$ cat config.mk
export PLATFORM = ihp-sg13g2
export DESIGN_NAME = filter_cfg_ctrl
export DESIGN_NICKNAME = d
export VERILOG_FILES = /design/src/rtl/filter_cfg_pkg.sv /design/src/rtl/filter_irq_status.sv /design/src/rtl/filter_cfg_ctrl.sv
export SDC_FILE = /design/constraint.sdc
export NUM_CORES = 1
export LEC_CHECK = 0
export BUFFER_PORTS_ARGS = -buffer_cell sg13g2_buf_1
export CAP_MARGIN = 20
export CORE_MARGIN = 20
export CORE_UTILIZATION = 58
export CTS_CLUSTER_SIZE = 5
export DETAILED_ROUTE_END_ITERATION = 6
export PLACE_DENSITY = 0.82
export SLEW_MARGIN = 20
export SYNTH_ARGS = -nofsm -noshare
export SYNTH_HDL_FRONTEND = slang
export SYNTH_SLANG_ARGS = --single-unit
$ cat constraint.sdc
create_clock -name clk_i -period 1.85 [get_ports clk_i]
set_input_delay 0.2775 -clock clk_i [delete_from_list [all_inputs] [get_ports clk_i]]
set_output_delay 0.2775 -clock clk_i [all_outputs]
set_load 0.01 [all_outputs]
$ cat src/rtl/filter_cfg_pkg.sv
// Shared constants and types for the filter configuration controller:
// register addresses, CTRL field layout, filter type codes and FSM states.
package filter_cfg_pkg;

  localparam logic [3:0] ADDR_INT_STATUS  = 4'd8;
  localparam logic [3:0] ADDR_DATA_STATUS = 4'd9;

  localparam int CTRL_TYPE_LSB = 0;
  localparam int CTRL_TYPE_W   = 2;
  localparam int CTRL_WIN_LSB  = 2;
  localparam int CTRL_WIN_W    = 4;
  localparam int CTRL_IEN_BIT  = 6;

  typedef enum logic [1:0] {
    FT_OFF  = 2'b00,
    FT_RISE = 2'b01,
    FT_FALL = 2'b10,
    FT_BOTH = 2'b11
  } ftype_e;

  // Field order mirrors the CTRL register bit layout (bit 7 reserved).
  typedef struct packed {
    logic                  ien;
    logic [CTRL_WIN_W-1:0] win;
    ftype_e                ftype;
  } ctrl_t;

  typedef enum logic [1:0] {
    ST_IDLE,
    ST_ACCESS,
    ST_FLUSH,
    ST_APPLY
  } state_e;

endpackage

$ cat src/rtl/filter_irq_status.sv
// Sticky per-channel interrupt status with write-1-to-clear and a
// registered aggregated interrupt that lags the status bits by one cycle.
module filter_irq_status #(
  parameter int NUM_CH = 4
) (
  input  logic              clk_i,
  input  logic              rstn_i,
  input  logic [NUM_CH-1:0] ch_int,
  input  logic [NUM_CH-1:0] clr,
  output logic [NUM_CH-1:0] status,
  output logic              irq
);

  // A new pulse outranks a clear landing in the same cycle.
  always_ff @(posedge clk_i or negedge rstn_i) begin
    if (!rstn_i) begin
      status <= '0;
      irq    <= 1'b0;
    end else begin
      status <= ch_int | (status & ~clr);
      irq    <= |status;
    end
  end

endmodule

$ cat src/rtl/filter_cfg_ctrl.sv
// Register interface, reconfiguration sequencer and CTRL bank for NUM_CH
// filter channels; active channels are flushed before new settings apply.
module filter_cfg_ctrl
  import filter_cfg_pkg::*;
#(
  parameter int NUM_CH    = 4,
  parameter int FLUSH_CYC = 2
) (
  input  logic                clk_i,
  input  logic                rstn_i,
  input  logic                req_i,
  input  logic                we_i,
  input  logic [3:0]          addr_i,
  input  logic [7:0]          wdata_i,
  output logic                ack_o,
  output logic [7:0]          rdata_o,
  output logic                busy_o,
  output logic [2*NUM_CH-1:0] filter_type_o,
  output logic [4*NUM_CH-1:0] window_size_o,
  output logic [NUM_CH-1:0]   int_en_o,
  input  logic [NUM_CH-1:0]   ch_int_i,
  input  logic [NUM_CH-1:0]   ch_data_i,
  output logic                irq_o
);

  state_e            state_q, state_d;
  ctrl_t             ctrl_q [NUM_CH];
  ctrl_t             shadow_q, cur_ctrl, new_ctrl;
  logic [2:0]        tgt_q;
  logic [3:0]        cnt_q;
  logic [NUM_CH-1:0] w1c_q, clr, status;
  logic [7:0]        rdata_q, rd_val;
  logic              accept, is_ctrl, need_flush;
  logic              unused_wdata;

  assign unused_wdata = wdata_i[7];
  assign accept       = req_i && (state_q == ST_IDLE);

  // NOTE: every signal gets a default before any branch so no path infers a latch.
  always_comb begin
    cur_ctrl = '0;
    rd_val   = 8'h00;
    for (int n = 0; n < NUM_CH; n++) begin
      if (addr_i == 4'(n)) cur_ctrl = ctrl_q[n];
    end
    is_ctrl = (addr_i < 4'(NUM_CH));
    if (is_ctrl)                           rd_val = {1'b0, cur_ctrl};
    else if (addr_i == ADDR_INT_STATUS)    rd_val = 8'(status);
    else if (addr_i == ADDR_DATA_STATUS)   rd_val = 8'(ch_data_i);

    new_ctrl       = '0;
    new_ctrl.ftype = ftype_e'(wdata_i[CTRL_TYPE_LSB +: CTRL_TYPE_W]);
    new_ctrl.win   = wdata_i[CTRL_WIN_LSB +: CTRL_WIN_W];
    new_ctrl.ien   = wdata_i[CTRL_IEN_BIT];

    // Only a running channel whose type or window changes must be flushed.
    need_flush = we_i && is_ctrl && (cur_ctrl.ftype != FT_OFF) &&
                 ((new_ctrl.ftype != cur_ctrl.ftype) || (new_ctrl.win != cur_ctrl.win));
  end

  always_comb begin
    state_d = state_q;
    ack_o   = 1'b0;
    busy_o  = (state_q != ST_IDLE);
    unique case (state_q)
      ST_IDLE:   if (accept) state_d = need_flush ? ST_FLUSH : ST_ACCESS;
      ST_ACCESS: begin
        ack_o   = 1'b1;
        state_d = ST_IDLE;
      end
      ST_FLUSH:  if (cnt_q == '0) state_d = ST_APPLY;
      ST_APPLY: begin
        ack_o   = 1'b1;
        state_d = ST_IDLE;
      end
      default:   state_d = ST_IDLE;
    endcase
  end

  // NOTE: flops use non-blocking assignment so each register samples pre-edge values.
  always_ff @(posedge clk_i or negedge rstn_i) begin
    if (!rstn_i) state_q <= ST_IDLE;
    else         state_q <= state_d;
  end

  // NOTE: the CTRL bank is a few flops rather than a RAM, so it is reset like all other state.
  always_ff @(posedge clk_i or negedge rstn_i) begin
    if (!rstn_i) begin
      for (int n = 0; n < NUM_CH; n++) ctrl_q[n] <= '0;
      shadow_q <= '0;
      tgt_q    <= '0;
      cnt_q    <= '0;
      w1c_q    <= '0;
      rdata_q  <= '0;
    end else if (accept) begin
      rdata_q  <= we_i ? 8'h00 : rd_val;
      w1c_q    <= (we_i && addr_i == ADDR_INT_STATUS) ? wdata_i[NUM_CH-1:0] : '0;
      shadow_q <= new_ctrl;
      tgt_q    <= addr_i[2:0];
      cnt_q    <= 4'(FLUSH_CYC - 1);
      for (int n = 0; n < NUM_CH; n++) begin
        if (we_i && !need_flush && addr_i == 4'(n)) ctrl_q[n] <= new_ctrl;
      end
    end else if (state_q == ST_FLUSH) begin
      // The shadow lands on the last flush edge so it is live during APPLY.
      if (cnt_q != '0) begin
        cnt_q <= cnt_q - 4'd1;
      end else begin
        for (int n = 0; n < NUM_CH; n++) begin
          if (tgt_q == 3'(n)) ctrl_q[n] <= shadow_q;
        end
      end
    end
  end

  always_comb begin
    filter_type_o = '0;
    window_size_o = '0;
    int_en_o      = '0;
    for (int n = 0; n < NUM_CH; n++) begin
      filter_type_o[2*n +: 2] = (state_q == ST_FLUSH && tgt_q == 3'(n)) ? FT_OFF : ctrl_q[n].ftype;
      window_size_o[4*n +: 4] = ctrl_q[n].win;
      int_en_o[n]             = ctrl_q[n].ien;
    end
  end

  assign rdata_o = ack_o ? rdata_q : 8'h00;
  assign clr     = (state_q == ST_ACCESS) ? w1c_q : '0;

  filter_irq_status #(
    .NUM_CH (NUM_CH)
  ) u_irq_status (
    .clk_i  (clk_i),
    .rstn_i (rstn_i),
    .ch_int (ch_int_i),
    .clr    (clr),
    .status (status),
    .irq    (irq_o)
  );

endmodule

==> impl_metrics.py, run 1 <==
metrics = {
    "setup_path": {
        "critical_path.endpoint_type": "output port",
        "r2r_start": "ctrl_q[0]$_DFFE_PN0P_",
        "critical_path_peak_fanout": 8,
        "setup_cp_type": "reg2out",
        "reg2reg_setup_slack_ps": 280,
        "cp.required_ps": 1570,
        "regToRegEndpoint": "int_en_o[2]$_DFFE_PN0P_",
        "reg2regPathDepth": 8,
        "worstSetupStartpointType": "register",
        "worst_ep_arrival_time_ps": 1380,
    },
    "sta": {
        "setup_viol": 0,
        "fin_crit_sh": 0.896,
        "worst_clock_skew_ps": 3.79,
        "tightest_pin_transition_ps": 364,
        "fmax_ghz": 0.603,
        "timing_hold_violations_final": 0,
        "min_period_ps": 1660,
        "slew_violations": 0,
        "finalSetupTns_ps": 0,
        "maxSlewHeadroom": 0.855,
        "drv_fanout": 1,
        "grt_setup_unrepaired": "no",
    },
    "yosys": {
        "postSynthRegisterBits": 60,
        "ys_warn_count": 1,
        "yosys.cell_types.count": 29,
        "synthesized_area_mm2": 0.00677,
        "share_of_synthesized_area_occupied_by_flip_flops_and_latches": 0.434,
        "postSynthCellCount": 437,
        "synth_nets": 461,
        "avgSynthCellArea_um2": 15.5,
    },
    "route": {
        "dr.pass1.iters": 5,
        "vias_per_cell": 7.04,
        "metal4_wirelength_mm": 1.08,
        "metal3_wirelength_mm": 6.53,
        "drc": 0,
        "routed_wl_mm": 15.1,
        "antenna_violating_nets_post_route": 0,
        "drt_iter0_markers": 284,
        "avgRoutedWirePerCell_um": 29.6,
        "drt-metal2-wl_mm": 7.43,
        "routed-via-count": 3584,
    },
    "global_routing": {
        "initial_antenna_violation_count": 0,
        "pin_count_of_the_biggest_net_entering_global_routing": 17,
        "grt_pass1_wl_mm": 23.1,
        "grt_overflow": 0,
        "first_global_vias": 3514,
        "gr-usage-all-layers": 0.0948,
    },
    "place": {
        "hpwl_mm": 11.8,
        "portBuffers": 60,
        "place.gp.congestion": 0.513,
        "placed_area_mm2": 0.00709,
    },
    "finish": {
        "layout.core_utilization": 0.684,
        "nets": 531,
        "fillCellCount": 526,
        "antennaDiodeCount": 0,
        "drive_above_1_share": 0.0629,
        "layout.cell_area.non_filler_mm2": 0.00751,
        "syn_to_final_growth_pct": 11.0,
    },
    "floorplan": {
        "fp.dieW_um": 148,
        "die_area_mm2": 0.0219,
        "placement_rows": 27,
        "core-area_mm2": 0.0110,
        "taps": 0,
        "chipHeight_um": 148,
        "starting_utilization_of_the_core_area": 0.617,
        "io_pins": 63,
    },
    "pwr": {
        "peakVddDrop_mv": 5.93,
        "standby_leakage_power_uw": 0.262,
        "power_per_unit_of_standard_cell_area_mw_per_mm2": 501,
    },
    "cts": {
        "worst_skew_pair.late_latency_ps": 330,
        "cts_hold_buffers": 0,
        "cts_resized": 0,
        "cts_max_path_buffers": 2,
        "postCtsSetupBuffers": 0,
        "cts-htree-levels": 4,
        "cts_num_sinks": 60,
        "clkSlewWorstSetupHoldPaths_ps": 30,
        "numCtsBuffers": 17,
        "tritoncts": "built",
        "root_buffer": "buf_4",
    },
    "status": {
        "run_status": "complete, but fails checks",
        "failed_checks": "max-fanout violations",
    },
    "run": {
        "maxCapViolCount": 0,
    },
    "min_path": {
        "hold-path-cell-count": 2,
        "min_delay_worst_endpoint": "u_irq_status.status[2]$_DFF_PN0_",
        "hold_start": "ch_int_i[2]",
        "worstHoldPathType": "in2reg",
    },
}
==> worst max-delay path: stages (launching register included) <==
cell,delay [ps]
dfrbpq_1,250
nand2b_1,220
nor2_1,130
nand3_1,210
and2_1,150
buf_1,90
==> sequential cells by signal (all words and copies together) (netlist names), 2 cells and up <==
name,flops
u_irq_status.status,4
window_size_o,16
state_q,2
cnt_q,4
ctrl_q,8
rdata_q,7
tgt_q,3
int_en_o,4
w1c_q,4
shadow_q,7
==> cell usage after synthesis <==
library cell | count | area share
a21o_1 | 17 | 0.032
a21oi_1 | 34 | 0.046
a221oi_1 | 28 | 0.060
a22oi_1 | 3 | 0.0048
and2_1 | 14 | 0.019
and3_1 | 1 | 0.0019
buf_1 | 48 | 0.051
buf_2 | 14 | 0.019
buf_4 | 4 | 0.0086
buf_8 | 2 | 0.0070
dfrbpq_1 | 60 | 0.43
inv_1 | 16 | 0.013
mux2_1 | 25 | 0.067
mux4_1 | 1 | 0.0056
nand2_1 | 34 | 0.036
nand2b_1 | 10 | 0.013
nand3_1 | 14 | 0.019
nand4_1 | 8 | 0.013
nor2_1 | 3 | 0.0032
nor2_2 | 2 | 0.0032
nor2b_1 | 11 | 0.015
nor3_1 | 53 | 0.071
nor3_2 | 1 | 0.0024
nor4_1 | 11 | 0.018
nor4_2 | 1 | 0.0032
o21ai_1 | 13 | 0.017
or2_1 | 2 | 0.0027
or4_1 | 6 | 0.013
tielo | 1 | 0.0011
==> logic make-up (layout without fill, tap and decap cells) <==
family,Yosys count,after routing,share of synthesized area
AND/OR/NAND/NOR,171,171,0.233
AO/OA/AOI/OAI,95,95,0.160
buffers and inverters,84,156,0.0987
flip-flops,60,60,0.434
multiplexers,26,26,0.0727
other,1,1,0.00107
==> metal layers <==
| metal | track usage | part of all wire | up-vias |
|---|---|---|---|
| Metal1 | - | - | 1740 |
| Metal2 | 0.242 | 0.49 | 1638 |
| Metal3 | 0.143 | 0.43 | 197 |
| Metal4 | 0.00745 | 0.072 | 9 |
| Metal5 | 0 | 0.0026 | - |
==> stage by stage <==
step,cells,hold WS (ps),setup WS [ps],power [µW]
floorplan,437,261,255,2510
detailed placement,488,275,20.6,2740
global placement,488,272,67.5,2720
finish,509,101,192,3760
CTS,509,87.1,187,3780
global route,509,71.6,18.0,3910
==> cell usage in the layout, fill, tap and decap left out, drive strengths merged <==
cell and count:
or4 6, tielo 1, inv 20, and2 14, nor2b 11, a221oi 28
mux4 1, mux2 25, buf 136, a21o 17, a21oi 34, o21ai 13
nand4 8, nand2 34, dfrbpq 60, or2 2, nor4 12, nor2 5
and3 1, a22oi 3, nand3 14, nor3 54, nand2b 10
==> area by class of cell <==
type	instances	area (µm²)	share of cell area
Timing Repair Buffer	119	909	0.121
Tie cell	1	7.26	0.000967
Inverter	16	87.1	0.0116
Clock inverter	4	21.8	0.00290
Clock buffer	17	392	0.0522
Multi-Input combinational cell	292	3150	0.420
Sequential cell	60	2940	0.391
==> power by group <==
part           switching [µW]  internal [µW]
combinational             341            290
sequential                101           1990
clock                     381            657
==> worst max path at each step <==
stage | endpoint | startpoint | cells after the start | slack (ps)
floorplan | ctrl_q[21]$_DFFE_PN0P_ | addr_i[0] | 10 | 260
global placement | ctrl_q[15]$_DFFE_PN0P_ | addr_i[0] | 10 | 70
detailed placement | int_en_o[2]$_DFFE_PN0P_ | addr_i[0] | 10 | 20
CTS | filter_type_o[6] | state_q[1]$_DFFE_PN0P_ | 5 | 190
global route | filter_type_o[5] | state_q[1]$_DFFE_PN0P_ | 4 | 20
finish | filter_type_o[6] | state_q[1]$_DFFE_PN0P_ | 5 | 190
No activity file was read; power rests on OpenSTA's default activity.
==> run 2: changes to the inputs <==
- CORE_UTILIZATION: 58 -> 56
- SYNTH_HIERARCHICAL: unset -> 1
==> run 2 against run 1 <==
  * The run still ends with max-fanout violations unresolved
  * Die area shrank 9.6%
  * Routed wire length decreased by 30%
  * Cell count fell by 24%
  * Synthesized cell count shrank 30%
  * Sequential share of layout area up 5.9 points
  * Non-clock buffer count decreased by 28
  * Critical endpoint is now filter_type_o[3]
  * Via count shrank 34%
  * Highest routed layer unchanged
  * Core utilization is 0.38 points higher
  * Largest cell class is now sequential cells
  * Largest power group unchanged
  * Global-route usage is 1.9 points lower
==> impl_metrics.py, run 2 <==
metrics = {
    "floorplan": {
        "placement_rows": 25,
        "taps": 0,
        "die_area_mm2": 0.0198,
        "io_pins": 63,
        "fp.dieW_um": 141,
        "chipHeight_um": 141,
        "core-area_mm2": 0.00948,
        "starting_utilization_of_the_core_area": 0.599,
    },
    "finish": {
        "syn_to_final_growth_pct": 14.9,
        "layout.area.seq_mm2": 0.00294,
        "largest_register_ffs": 16,
        "fillCellCount": 426,
        "nets": 409,
        "antennaDiodeCount": 0,
        "drive_above_1_share": 0.0775,
        "mostFrequentLayoutCell": "buf_1",
        "multi_input_comb_area_mm2": 0.00232,
        "mostFrequentLayoutCells": "buf_1, dfrbpq_1, mux2_1, nand2_1, o21ai_1",
    },
    "global_routing": {
        "initial_antenna_violation_count": 0,
        "grt_pass1_wl_mm": 16.1,
        "pin_count_of_the_biggest_net_entering_global_routing": 17,
        "gr-usage-all-layers": 0.0756,
        "grt_overflow": 0,
        "first_global_vias": 2394,
    },
    "place": {
        "dpl_worst_slack_ps": 3.30,
        "portBuffers": 60,
        "hpwl_mm": 8.51,
        "place.gp.congestion": 0.519,
    },
    "yosys": {
        "synth_area_leaders": "dfrbpq_1, mux2_1, o21ai_1",
        "synth_common_cells": "dfrbpq_1, mux2_1, nand2_1, o21ai_1, buf_1",
        "netlist.area_leader.share": 0.518,
        "postSynthRegisterBits": 60,
        "share_of_synthesized_area_occupied_by_flip_flops_and_latches": 0.518,
        "avgSynthCellArea_um2": 18.4,
        "synth_top_area_cell": "dfrbpq_1",
        "ys_warn_count": 4,
        "synth_ff_type": "dfrbpq_1",
        "post-synth-top-count-cell": "dfrbpq_1",
        "synth_nets": 332,
        "postSynthCellCount": 308,
        "synthesized_area_mm2": 0.00568,
        "yosys.cell_types.count": 33,
    },
    "setup_path": {
        "reg2reg_setup_slack_ps": 290,
        "reg2regPathDepth": 7,
        "r2r_start": "state_q[1]$_DFFE_PN0P_",
        "critical_path.endpoint_type": "output port",
        "regToRegEndpoint": "ctrl_q[21]$_DFFE_PN0P_",
        "critical_path_peak_fanout": 8,
        "cp.required_ps": 1570,
        "worst_ep_arrival_time_ps": 1390,
        "setup_cp_type": "reg2out",
        "worstSetupStartpointType": "register",
    },
    "route": {
        "antenna_violating_nets_post_route": 0,
        "avgRoutedWirePerCell_um": 27.4,
        "drt_iter0_markers": 116,
        "vias_per_cell": 6.11,
        "drc": 0,
        "routed_wl_mm": 10.6,
        "dr.pass1.iters": 4,
        "routed-via-count": 2364,
    },
    "sta": {
        "drv_fanout": 1,
        "slew_violations": 0,
        "timing_hold_violations_final": 0,
        "fmax_ghz": 0.601,
        "setup_viol": 0,
        "maxSlewHeadroom": 0.839,
        "layout_setup_ws_ps": 185,
        "finalSetupTns_ps": 0,
        "min_period_ps": 1660,
        "fin_crit_sh": 0.900,
        "tightest_pin_transition_ps": 403,
        "worst_clock_skew_ps": 4.64,
        "grt_setup_unrepaired": "no",
    },
    "min_path": {
        "worstHoldPathType": "in2reg",
        "hold-path-cell-count": 2,
        "hold_start": "ch_int_i[2]",
        "min_delay_worst_endpoint": "u_irq_status/status[2]$_DFF_PN0_",
    },
    "cts": {
        "cts_max_path_buffers": 2,
        "cts_resized": 0,
        "numCtsBuffers": 17,
        "cts_hold_buffers": 0,
        "postCtsSetupBuffers": 0,
        "clkSlewWorstSetupHoldPaths_ps": 30,
        "root_buffer": "buf_4",
        "tritoncts": "built",
        "cts-htree-levels": 4,
        "worst_skew_pair.late_latency_ps": 330,
        "cts_num_sinks": 60,
    },
    "pwr": {
        "total_power_uw": 3440,
        "standby_leakage_power_uw": 0.230,
        "peakVddDrop_mv": 3.53,
        "power_per_unit_of_standard_cell_area_mw_per_mm2": 528,
    },
    "status": {
        "failed_checks": "max-fanout violations",
        "run_status": "complete, but fails checks",
    },
    "run": {
        "maxCapViolCount": 0,
    },
}
-- run 2: cell types whose count changed after synthesis, sizes merged, moves of 11 or more --
cell	delta
nor3	-50
buf	-35
a221oi	-28
a21oi	-25
mux2	+23
o21ai	+13
nand3	-11
-- run 2: layer usage --
| layer | track usage | vias up | wire length [µm] |
|---|---|---|---|
| Metal3 | 0.122 | 55 | 4810 |
| Metal1 | - | 1243 | - |
| Metal5 | 0 | - | 13 |
| Metal2 | 0.185 | 1060 | 5440 |
| Metal4 | 0.00262 | 6 | 337 |
-- run 2: per-stage QoR --
stage          hold slack, ps  instances  utilization  area (µm²)
2_1_floorplan             261        308            -        5680
3_3_place_gp              271        366        0.644        6110
3_5_place_dp              276        366        0.644        6110
4_1_cts                  96.7        387        0.688        6520
5_1_grt                  90.7        387        0.688        6520
6_report                  106        387        0.688        6520
-- run 2: cell families after synthesis --
family	after synthesis	synth area share
AND/OR/NAND/NOR	92	0.148
flip-flops	60	0.518
AO/OA/AOI/OAI	51	0.0901
buffers and inverters	51	0.0726
multiplexers	49	0.160
XOR/XNOR	4	0.0102
other	1	0.00128
-- run 2: critical path: stages (launching register included) --
cell,delay (ps)
dfrbpq_1,260
nand2_1,230
nor4_1,370
nor2b_1,90
buf_1,110
-- run 2: final cells by class --
cell class | instances | share of cell area
Sequential cell | 60 | 0.451
Clock inverter | 4 | 0.00334
Clock buffer | 17 | 0.0601
Inverter | 18 | 0.0153
Tie cell | 1 | 0.00111
Timing Repair Buffer | 91 | 0.114
Multi-Input combinational cell | 196 | 0.355
-- run 2: how the worst max path moves through the flow --
stage / startpoint / end / slack [ps]
floorplan: addr_i[0] / ctrl_q[0]$_DFFE_PN0P_ / 370
global route: state_q[1]$_DFFE_PN0P_ / filter_type_o[3] / 60
global placement: addr_i[0] / ctrl_q[7]$_DFFE_PN0P_ / 10
detailed placement: addr_i[0] / window_size_o[9]$_DFFE_PN0P_ / 3
finish: state_q[1]$_DFFE_PN0P_ / filter_type_o[3] / 190
CTS: state_q[1]$_DFFE_PN0P_ / filter_type_o[0] / 180
-- run 2: power breakdown --
part,total [µW],switching (µW),internal (µW)
Clock,1020,360,656
Sequential,2030,72.3,1950
Combinational,402,203,199
==> run 3: changes to the inputs <==
- CORE_MARGIN: 20 -> unset
- SLEW_MARGIN: 20 -> 10
==> run 3 against run 2 <==
  * The run still ends with max-fanout violations unresolved
  * Sequential share of layout area about the same
  * Clock power about the same
  * Worst hold slack worse by 6.8 ps
  * Design area about the same
  * Critical endpoint is now filter_type_o[4]
  * Largest cell class unchanged
  * Highest routed layer is now Metal4
==> impl_metrics.py, run 3 (synthesis gave the netlist of run 2 again) <==
metrics = {
    "sta": {
        "worst_clock_skew_ps": 7.50,
        "tightest_pin_transition_ps": 365,
        "grt_setup_unrepaired": "no",
        "timing_hold_violations_final": 0,
        "fin_crit_sh": 0.888,
        "drv_fanout": 1,
        "min_period_ps": 1640,
        "slew_violations": 0,
        "maxSlewHeadroom": 0.855,
        "setup_viol": 0,
        "fmax_ghz": 0.609,
    },
    "finish": {
        "mostFrequentLayoutCells": "buf_1, dfrbpq_1, mux2_1, nand2_1, o21ai_1",
        "layout.cell_area.non_filler_mm2": 0.00653,
        "nets": 414,
        "syn_to_final_growth_pct": 15.0,
        "multi_input_comb_area_mm2": 0.00233,
        "fillCellCount": 464,
        "mostFrequentLayoutCell": "buf_1",
        "drive_above_1_share": 0.0816,
        "post_layout_nonfiller_instances": 392,
        "antennaDiodeCount": 0,
        "layout.area.seq_mm2": 0.00294,
        "largest_register_ffs": 16,
    },
    "global_routing": {
        "gr-usage-all-layers": 0.0824,
        "grt_overflow": 0,
        "pin_count_of_the_biggest_net_entering_global_routing": 17,
        "initial_antenna_violation_count": 0,
        "first_global_vias": 2463,
        "grt_pass1_wl_mm": 16.3,
    },
    "route": {
        "routed_wl_mm": 10.5,
        "drt_iter0_markers": 161,
        "dr.pass1.iters": 4,
        "vias_per_cell": 6.17,
        "drc": 0,
        "routed-via-count": 2418,
        "drt-metal2-wl_mm": 5.31,
        "metal4_wirelength_um": 439,
        "antenna_violating_nets_post_route": 0,
        "metal3_wirelength_mm": 4.79,
        "avgRoutedWirePerCell_um": 26.9,
    },
    "cts": {
        "root_buffer": "buf_4",
        "cts_max_path_buffers": 2,
        "tritoncts": "built",
        "cts_hold_buffers": 0,
        "numCtsBuffers": 17,
        "worst_skew_pair.late_latency_ps": 330,
        "clkSlewWorstSetupHoldPaths_ps": 30,
        "cts-htree-levels": 4,
        "cts_num_sinks": 60,
    },
    "floorplan": {
        "core-area_mm2": 0.00986,
        "placement_rows": 26,
        "starting_utilization_of_the_core_area": 0.576,
        "die_area_mm2": 0.0184,
        "taps": 0,
        "fp.dieW_um": 136,
        "chipHeight_um": 136,
        "io_pins": 63,
    },
    "min_path": {
        "worstHoldPathType": "in2reg",
    },
    "status": {
        "run_status": "complete, but fails checks",
        "failed_checks": "max-fanout violations",
    },
    "place": {
        "placed_area_mm2": 0.00610,
        "hpwl_mm": 8.36,
        "portBuffers": 60,
        "place.gp.congestion": 0.492,
        "place.detailed.instances": 371,
    },
    "setup_path": {
        "cp.required_ps": 1570,
        "worstSetupStartpointType": "register",
        "setup_cp_type": "reg2out",
        "critical_path_peak_fanout": 8,
        "critical_path.endpoint_type": "output port",
        "worst_ep_arrival_time_ps": 1370,
    },
    "pwr": {
        "power_per_unit_of_standard_cell_area_mw_per_mm2": 527,
        "peakVddDrop_mv": 7.11,
        "standby_leakage_power_uw": 0.253,
    },
    "run": {
        "maxCapViolCount": 0,
    },
}
[run 3: cell types whose count changed in the layout (fill, tap and decap cells not counted), sizes merged]
cell,change
buf,+5
[run 3: per-stage QoR]
stage | hold WS (ps) | setup WS, ps | power [µW] | TNS [ps] | util
2_1_floorplan | 261 | 372 | 2300 | 0 | -
3_3_place_gp | 272 | 34.7 | 2430 | 0 | 0.619
3_5_place_dp | 276 | -27.8 | 2450 | -153 | 0.619
4_1_cts | 86.6 | 146 | 3460 | 0 | 0.661
5_1_grt | 66.4 | 5.82 | 3570 | 0 | 0.662
6_report | 98.9 | 207 | 3440 | 0 | 0.662
[run 3: where the power goes]
group / internal [µW] / switching (µW)
clock network: 656 / 359
logic: 199 / 202
registers: 1950 / 74.5
total: 2810 / 635
[run 3: layer usage]
layer	global-route usage	up-vias	share of wire
Metal2	0.204	1099	0.50
Metal4	0.00230	0	0.042
Metal1	-	1250	-
Metal5	0	-	0
Metal3	0.132	69	0.45
[run 3: cell type report]
cell class	instances	share of cell area
clock buffer	17	0.0600
clock inverter	4	0.00334
inverter	18	0.0153
multi-input combinational	196	0.357
sequential	60	0.450
tie	1	0.00111
timing repair buffer	96	0.113
[run 3: final timing paths]
path / slack, ps / start / to / depth (start not counted)
setup reg to reg: 320 / state_q[1]$_DFFE_PN0P_ / ctrl_q[7]$_DFFE_PN0P_ / 6
hold / removal: 100 / ch_int_i[3] / u_irq_status/status[3]$_DFF_PN0_ / 2
min in group asynchronous: 250 / rstn_i / window_size_o[6]$_DFFE_PN0P_ / 1
max in group asynchronous: 1110 / rstn_i / w1c_q[1]$_DFFE_PN0P_ / 3
hold reg to reg: 280 / w1c_q[0]$_DFFE_PN0P_ / w1c_q[0]$_DFFE_PN0P_ / 2
setup / recovery: 210 / state_q[1]$_DFFE_PN0P_ / filter_type_o[4] / 4
[run 3: critical path: stages (launching register included)]
cell and delay, ps:
dfrbpq_1 250, nand2_1 250, nor4_1 350, nor2b_1 90
buf_1 110
[run 3: what timing repair did]
item,CTS,global route
setup buffers,0,0
endpoints found under the setup margin,0,1
gates resized for setup,0,1
